===== config.mk =====
export PLATFORM = ihp-sg13g2
export DESIGN_NAME = mult_manager_flat
export DESIGN_NICKNAME = d
export VERILOG_FILES = /design/src/rtl/mult_if.sv /design/src/rtl/mult_manager.sv /design/src/flat_wrapper.sv
export SDC_FILE = /design/constraint.sdc
export NUM_CORES = 2
export LEC_CHECK = 0
export BUFFER_PORTS_ARGS = -buffer_cell sg13g2_buf_2
export CORE_ASPECT_RATIO = 1.25
export CORE_MARGIN = 24
export CORE_UTILIZATION = 55
export CTS_BUF_LIST = sg13g2_buf_2
export CTS_CLUSTER_DIAMETER = 40
export DETAILED_ROUTE_END_ITERATION = 16
export PLACE_DENSITY = 0.7
export SETUP_SLACK_MARGIN = 0.02
export SYNTH_ARGS = -nofsm -noshare
export SYNTH_HDL_FRONTEND = slang
export SYNTH_SLANG_ARGS = --single-unit

===== constraint.sdc =====
create_clock -name clk -period 15.15 [get_ports clk]
set_input_delay 0.7575 -clock clk [delete_from_list [all_inputs] [get_ports clk]]
set_output_delay 0.7575 -clock clk [all_outputs]
set_load 0.01 [all_outputs]

===== src/rtl/mult_if.sv =====
// Issue / writeback bundle between the EX stage and the multiply manager.
`ifndef MULT_PPL_STAGE
`define MULT_PPL_STAGE 3
`endif

interface mult_if #(
  parameter int STAGES = `MULT_PPL_STAGE,
  parameter int XLEN   = 32
);
  logic                   issue_valid_i;
  logic                   issue_ready_o;
  logic [2:0]             issue_funct3_i;
  logic [XLEN-1:0]        issue_rs1_i;
  logic [XLEN-1:0]        issue_rs2_i;
  logic [4:0]             issue_rd_i;
  logic [STAGES-1:0][4:0] rd_addrs_o;
  logic [STAGES-1:0]      uses_o;
  logic                   wb_we_o;
  logic [4:0]             wb_addr_o;
  logic [XLEN-1:0]        wb_data_o;
  logic                   wb_ready_i;

  modport slave (
    input  issue_valid_i,
    input  issue_funct3_i,
    input  issue_rs1_i,
    input  issue_rs2_i,
    input  issue_rd_i,
    input  wb_ready_i,
    output issue_ready_o,
    output rd_addrs_o,
    output uses_o,
    output wb_we_o,
    output wb_addr_o,
    output wb_data_o
  );

  modport master (
    output issue_valid_i,
    output issue_funct3_i,
    output issue_rs1_i,
    output issue_rs2_i,
    output issue_rd_i,
    output wb_ready_i,
    input  issue_ready_o,
    input  rd_addrs_o,
    input  uses_o,
    input  wb_we_o,
    input  wb_addr_o,
    input  wb_data_o
  );
endinterface


===== src/rtl/mult_manager.sv =====
// Pipelined RV32M multiply unit: in-order issue, stall-on-writeback.
`ifndef MULT_PPL_STAGE
`define MULT_PPL_STAGE 3
`endif

module mult_manager #(
  parameter int STAGES = `MULT_PPL_STAGE,
  parameter int XLEN   = 32
) (
  input  logic  clk,
  input  logic  rst,
  mult_if.slave bus
);
  localparam int PW = 2 * XLEN;

  logic [STAGES-1:0]         vld_q, vld_d;
  logic [STAGES-1:0][4:0]    rd_q, rd_d;
  logic [STAGES-1:0][2:0]    f3_q, f3_d;
  logic [STAGES-1:0][PW-1:0] prod_q, prod_d;

  logic          advance;
  logic          accept;
  logic          sx_a, sx_b;
  logic [PW-1:0] op_a, op_b, prod_in;
  logic [2:0]    f3_last;
  logic          lo_sel;

  assign advance = !(vld_q[STAGES-1] && !bus.wb_ready_i);
  assign accept  = bus.issue_valid_i && advance
                && (bus.issue_rd_i != 5'd0);

  // Operands widened to 2*XLEN; the modular product equals
  // the (XLEN+1)-bit signed product in the bits we keep.
  always_comb begin
    sx_a = (bus.issue_funct3_i == 3'b001)
        || (bus.issue_funct3_i == 3'b010);
    sx_b = (bus.issue_funct3_i == 3'b001);
    op_a = {{XLEN{sx_a & bus.issue_rs1_i[XLEN-1]}},
            bus.issue_rs1_i};
    op_b = {{XLEN{sx_b & bus.issue_rs2_i[XLEN-1]}},
            bus.issue_rs2_i};
    prod_in = op_a * op_b;
  end

  always_comb begin
    vld_d  = vld_q;
    rd_d   = rd_q;
    f3_d   = f3_q;
    prod_d = prod_q;
    if (advance) begin
      for (int k = STAGES - 1; k > 0; k--) begin
        vld_d[k]  = vld_q[k-1];
        rd_d[k]   = rd_q[k-1];
        f3_d[k]   = f3_q[k-1];
        prod_d[k] = prod_q[k-1];
      end
      vld_d[0]  = accept;
      rd_d[0]   = accept ? bus.issue_rd_i : 5'd0;
      f3_d[0]   = accept ? bus.issue_funct3_i : 3'd0;
      prod_d[0] = accept ? prod_in : '0;
    end
  end

  always_ff @(posedge clk) begin
    if (rst) begin
      vld_q  <= '0;
      rd_q   <= '0;
      f3_q   <= '0;
      prod_q <= '0;
    end else begin
      vld_q  <= vld_d;
      rd_q   <= rd_d;
      f3_q   <= f3_d;
      prod_q <= prod_d;
    end
  end

  // funct3 000 and 1xx both select the low half.
  assign f3_last = f3_q[STAGES-1];
  assign lo_sel  = f3_last[2] || (f3_last[1:0] == 2'b00);

  assign bus.issue_ready_o = advance;
  assign bus.uses_o        = vld_q;
  assign bus.rd_addrs_o    = rd_q;
  assign bus.wb_we_o       = vld_q[STAGES-1];
  assign bus.wb_addr_o     = rd_q[STAGES-1];
  assign bus.wb_data_o     = lo_sel
                           ? prod_q[STAGES-1][XLEN-1:0]
                           : prod_q[STAGES-1][PW-1:XLEN];
endmodule


===== src/flat_wrapper.sv =====
// flat-port wrapper written by rule: the top's interface ports become plain ports
module mult_manager_flat 
#(
  parameter int STAGES = `MULT_PPL_STAGE,
  parameter int XLEN   = 32
)
  (clk, rst, bus_issue_valid_i, bus_issue_funct3_i, bus_issue_rs1_i, bus_issue_rs2_i, bus_issue_rd_i, bus_wb_ready_i, bus_issue_ready_o, bus_rd_addrs_o, bus_uses_o, bus_wb_we_o, bus_wb_addr_o, bus_wb_data_o);
  mult_if #(.STAGES(STAGES), .XLEN(XLEN)) bus_i ();
  input  logic clk;
  input  logic rst;
  input wire logic [$bits(bus_i.issue_valid_i)-1:0] bus_issue_valid_i;
  input wire logic [$bits(bus_i.issue_funct3_i)-1:0] bus_issue_funct3_i;
  input wire logic [$bits(bus_i.issue_rs1_i)-1:0] bus_issue_rs1_i;
  input wire logic [$bits(bus_i.issue_rs2_i)-1:0] bus_issue_rs2_i;
  input wire logic [$bits(bus_i.issue_rd_i)-1:0] bus_issue_rd_i;
  input wire logic [$bits(bus_i.wb_ready_i)-1:0] bus_wb_ready_i;
  output wire logic [$bits(bus_i.issue_ready_o)-1:0] bus_issue_ready_o;
  output wire logic [$bits(bus_i.rd_addrs_o)-1:0] bus_rd_addrs_o;
  output wire logic [$bits(bus_i.uses_o)-1:0] bus_uses_o;
  output wire logic [$bits(bus_i.wb_we_o)-1:0] bus_wb_we_o;
  output wire logic [$bits(bus_i.wb_addr_o)-1:0] bus_wb_addr_o;
  output wire logic [$bits(bus_i.wb_data_o)-1:0] bus_wb_data_o;
  assign bus_i.issue_valid_i = bus_issue_valid_i;
  assign bus_i.issue_funct3_i = bus_issue_funct3_i;
  assign bus_i.issue_rs1_i = bus_issue_rs1_i;
  assign bus_i.issue_rs2_i = bus_issue_rs2_i;
  assign bus_i.issue_rd_i = bus_issue_rd_i;
  assign bus_i.wb_ready_i = bus_wb_ready_i;
  assign bus_issue_ready_o = bus_i.issue_ready_o;
  assign bus_rd_addrs_o = bus_i.rd_addrs_o;
  assign bus_uses_o = bus_i.uses_o;
  assign bus_wb_we_o = bus_i.wb_we_o;
  assign bus_wb_addr_o = bus_i.wb_addr_o;
  assign bus_wb_data_o = bus_i.wb_data_o;
  mult_manager #(.STAGES(STAGES), .XLEN(XLEN)) u_core (.clk(clk), .rst(rst), .bus(bus_i));
endmodule

# Word level (Yosys, flattened, before mapping)

Index checks and enable logic that the tools add are counted.

Multiply operators: 1
Equality and inequality tests: 2
Mux-type cells: 4
Bitwise logic cells: 2
Reductions and logical operators: 9

Operators by type and width:

| kind                                           | count |
|---|---|
| multiplier 33 x 33 -> 64 bit                   | 1 |
| two-way mux 64 bit                             | 1 |
| two-way mux 32 bit                             | 1 |
| two-way mux 5 bit                              | 1 |
| nonzero test 5 bit                             | 1 |
| == test 3 x 1 -> 1 bit (second input constant) | 1 |
| == test 3 x 2 -> 1 bit (second input constant) | 1 |
| logical AND 1 bit                              | 3 |
| two-way mux 3 bit                              | 1 |
| AND 1 bit                                      | 2 |
| zero test 1 bit                                | 2 |
| zero test 2 bit                                | 1 |
| logical OR 1 bit                               | 2 |

Flip-flop bits (word level): 219
Output and inout bits: 57

# Depth between registers and ports, before layout

Depth after elaboration: 6
Gate-level depth with buffers: 55
Gate-level depth less buffers: 40

# Least setup slack after synthesis

OpenSTA, ideal clock, no wires.

Kind: input to register
Start: input port bus_issue_rs2_i[7]
End: register u_core.prod_q[63] (netlist bit)
Library setup time: 123 ps
Arrival time: 5844 ps
Required time: 15027 ps
Setup slack: 9182 ps
Cell stages on the path: 53
Path buffers: 15
Cell sequence: buf_8 > buf_8 > buf_8 > buf_8 > buf_8 > nand3_1 > mux2_1 > buf_1 > mux2_1 > and3_1 > buf_1 > a221oi_1 > buf_1 > xnor2_1 > buf_1 > inv_1 > xnor2_1 > xor2_1 > [... 17 more ...] > o21ai_1 > a21o_2 > buf_8 > a21oi_2 > o21ai_1 > a21oi_2 > o21ai_1 > buf_2 > a221oi_1 > or2_1 > a21oi_2 > o21ai_1 > a21oi_2 > o21ai_1 > a21oi_2 > xnor2_1 > a22oi_1 > nor2_2

Cells in the longest elaborated chain, start to end: 2

Ends and longest elaborated chain:

| what                         | line               | RTL |
|---|---|---|
| start: declaration           | flat_wrapper.sv:14 | `input wire logic [$bits(bus_i.issue_rs2_i)-1:0] bus_issue_rs2_i;` |
| multiplier 33 x 33 -> 64 bit | mult_manager.sv:42 | `prod_in = op_a * op_b;` |
| two-way mux 64 bit           | mult_manager.sv:60 | `prod_d[0] = accept ? prod_in : '0;` |
| end signal: assignment       | mult_manager.sv:74 | `prod_q <= prod_d;` |
| end: declaration             | mult_manager.sv:19 | `logic [STAGES-1:0][PW-1:0] prod_q, prod_d;` |

Every way passes these cells.
A chain may end at the register's enable or synchronous reset.

# Worst setup path in the final report

Start: input port bus_issue_rs2_i[3]
End: register u_core.prod_q[62] (netlist bit)

The elaborated chain is that of the path after synthesis.

==> impl_metrics.tcl <==
set metrics [dict create \
    outcome "finished clean" \
    crit_type "input port to flip-flop" \
    fin_crit_ns 7.518 \
    drv_cap 0 \
    yosysWarnings 1 \
    drc 0 \
    seq_area_frac_synth_pct 8.876 \
    die_area_mm2 0.2674 \
    cts_inserted_buffers 47 \
    htreeDepth 3 \
    ys_ff_latch 219 \
    rsz0062_at_grt "no" \
    worstMarginPinSlew_ns 0.6334 \
    worst-path-max-fanout 8 \
    area_growth_pct -4.647 \
    post-dp-hpwl_mm 227.0 \
    drtPass1Iterations 5 \
    r2r-start "u_core.bus.uses_o[2]$_SDFFE_PP0N_" \
    gp_congestion 0.5121 \
    grt_max_degree 9 \
    reg2reg_slack_ns 13.09 \
    fin_cells 10752 \
    cts.repair.resized 0 \
    drv_slew 0 \
    cts.sinks 219 \
    drtIter0Drc 4877 \
    hp-start "u_core.prod_q[31]$_SDFFE_PP0N_" \
    initial_core_util_pct 55.30 \
    insertion_delay_ns 0.47 \
    ios 133 \
    crit_path_start "bus_issue_rs2_i[3]" \
    grt_pass1_wl_mm 408.1 \
    hold_depth 2 \
    cts_buffer_depth 3 \
    cts_root_buffer "buf_2" \
    drive_above_1_share_pct 2.121 \
    critPathMostFrequentCell "o21ai_1" \
    slowest_stage "nor4_2" \
    layout.nets 10804 \
    std_cell_rows 138 \
    ys_types 38 \
    r2r_end "u_core.prod_q[1]$_SDFFE_PP0N_" \
    cts_hold_buf 0 \
    core-area_mm2 0.2186 \
    post-route-period-util_pct 49.63 \
    fmax_mhz 133.0 \
    cts_tree "done" \
    worstSetupStartpointType "input port" \
    min_to "u_core.prod_q[95]$_SDFFE_PP0N_" \
    hold_viol_final 0 \
    slowest_delay_ns 0.29 \
    crit_path_end_kind "flip-flop" \
    ant_nets 0 \
    grt_overflow_total 0 \
    dieHeight_um 572.2 \
    fanout_violations 0 \
    ff2ff_path_depth 10 \
    clk_pin_slew_worst_paths_ns 0.09 \
    wl_per_cell_um 24.48 \
    n_tap_cell 0 \
    viasPerCell 6.492 \
    cts_setup_buffers 0 \
    grt_pass1_vias 62944 \
    tns_ns 0 \
    io_buffers 132 \
    syn_area_mm2 0.1209 \
    crit_required_ns 15.48 \
    avgSynthCellArea_um2 11.00 \
    die_w_um 467.3 \
    grt_usage_pct 12.22 \
    dp_cells 10679 \
    hold_ws_ns 0.2703 \
    hold_class "flip-flop to flip-flop" \
    final.setup_skew_ns 0.05658 \
    worstPathArrival_ns 7.85 \
    post_synth_inst_count 10990 \
    setup_viol 0 \
    antenna_found_initial 1 \
    slew-limit-headroom_pct 74.74 \
    wirelength_mm 263.2 \
    vias 69804 \
]
how the worst max path moves through the flow:
stage / endpoint / cells past startpoint
after floorplan: u_core.prod_q[63]$_SDFFE_PP0N_ / 53
after global placement: u_core.prod_q[62]$_SDFFE_PP0N_ / 46
after detailed placement: u_core.prod_q[62]$_SDFFE_PP0N_ / 45
after CTS: u_core.prod_q[62]$_SDFFE_PP0N_ / 45
after global routing: u_core.prod_q[62]$_SDFFE_PP0N_ / 45
final: u_core.prod_q[62]$_SDFFE_PP0N_ / 45
through the flow:
step,instance area [µm²],utilization (%),setup slack [ns]
floorplan,122500,-,9.182
global placement,114600,52.43,7.360
detailed placement,114600,52.43,7.223
CTS,115300,52.73,7.697
global route,115300,52.73,7.027
finish,115300,52.73,7.632
cells in the final DEF (no fill, tap or decap), types with 83 or more instances in the layout:
cell type,n
a21oi_1,761
and3_1,92
nor3_1,194
or2_1,255
nand3_1,217
buf_2,181
dfrbpq_1,219
nand2b_1,170
inv_1,225
buf_1,700
mux2_1,83
nand4_1,223
nor2_1,723
a21o_1,269
tiehi,219
and2_1,287
o21ai_1,1013
xnor2_1,1643
a22oi_1,310
nor2b_1,112
xor2_1,559
nand2_1,1978
worst max-delay path, delay by kind of cell:
family	cells	cell delay [ns]
AND/OR/NAND/NOR	9	1.63
XOR/XNOR	3	0.53
buffers and inverters	6	1.08
AO/OA/AOI/OAI	27	3.88
Yosys cell counts, drive strengths merged:
master | instances | area share (%)
xor2 | 559 | 6.7
o21ai | 1013 | 7.6
dfrbpq | 219 | 8.9
nand2 | 1981 | 12
nor2b | 112 | 0.84
and3 | 92 | 0.97
nor2 | 726 | 4.4
nand2b | 170 | 1.3
tiehi | 1 | 0.0060
nand3b | 27 | 0.28
and2 | 287 | 2.2
nand4 | 223 | 2.0
and4 | 35 | 0.42
nand3 | 217 | 1.6
a221oi | 80 | 0.96
a21o | 270 | 2.8
or4 | 14 | 0.17
or3 | 77 | 0.81
a21oi | 778 | 5.9
nor3 | 196 | 1.5
or2 | 255 | 1.9
buf | 1361 | 12
nor4 | 42 | 0.41
xnor2 | 1643 | 20
a22oi | 310 | 2.8
mux2 | 83 | 1.2
inv | 219 | 0.99
per-layer routing:
layer	global-route usage, %	wire length (µm)
Metal5	0	130
Metal4	1.329	24960
Metal3	16.08	95840
Metal2	33.19	142300
state kept, by name, indices dropped and copies added (netlist names):
register and count:
u_core.prod_q 192, u_core.bus.rd_addrs_o 10, u_core.f3_q 6, u_core.bus.wb_addr_o 5, u_core.bus.uses_o 3, u_core.f3_last 3
layout make-up:
class                   instances  area, µm²
fillers                     13706     103300
multi-input cells            9190      94810
flip-flops and latches        219      10730
repair buffers                832       6278
tie cells                     219       1589
inverters                     219       1196
clock buffers                  49      444.5
clock inverters                23      217.7
diodes                          1      5.443
kinds of logic (layout without fill, tap and decap cells):
group	after synthesis	after routing	share of synthesized area [%]
buffers and inverters	1580	1123	12.69
AND/OR/NAND/NOR	4454	4454	30.64
XOR/XNOR	2202	2202	26.44
multiplexers	83	83	1.246
flip-flops	219	219	8.876
other	1	220	0.006004
AO/OA/AOI/OAI	2451	2451	20.10
Power is left out: the tool's default activity adds up to more than one toggle a clock period on the data nets, which glitch-free logic cannot reach.
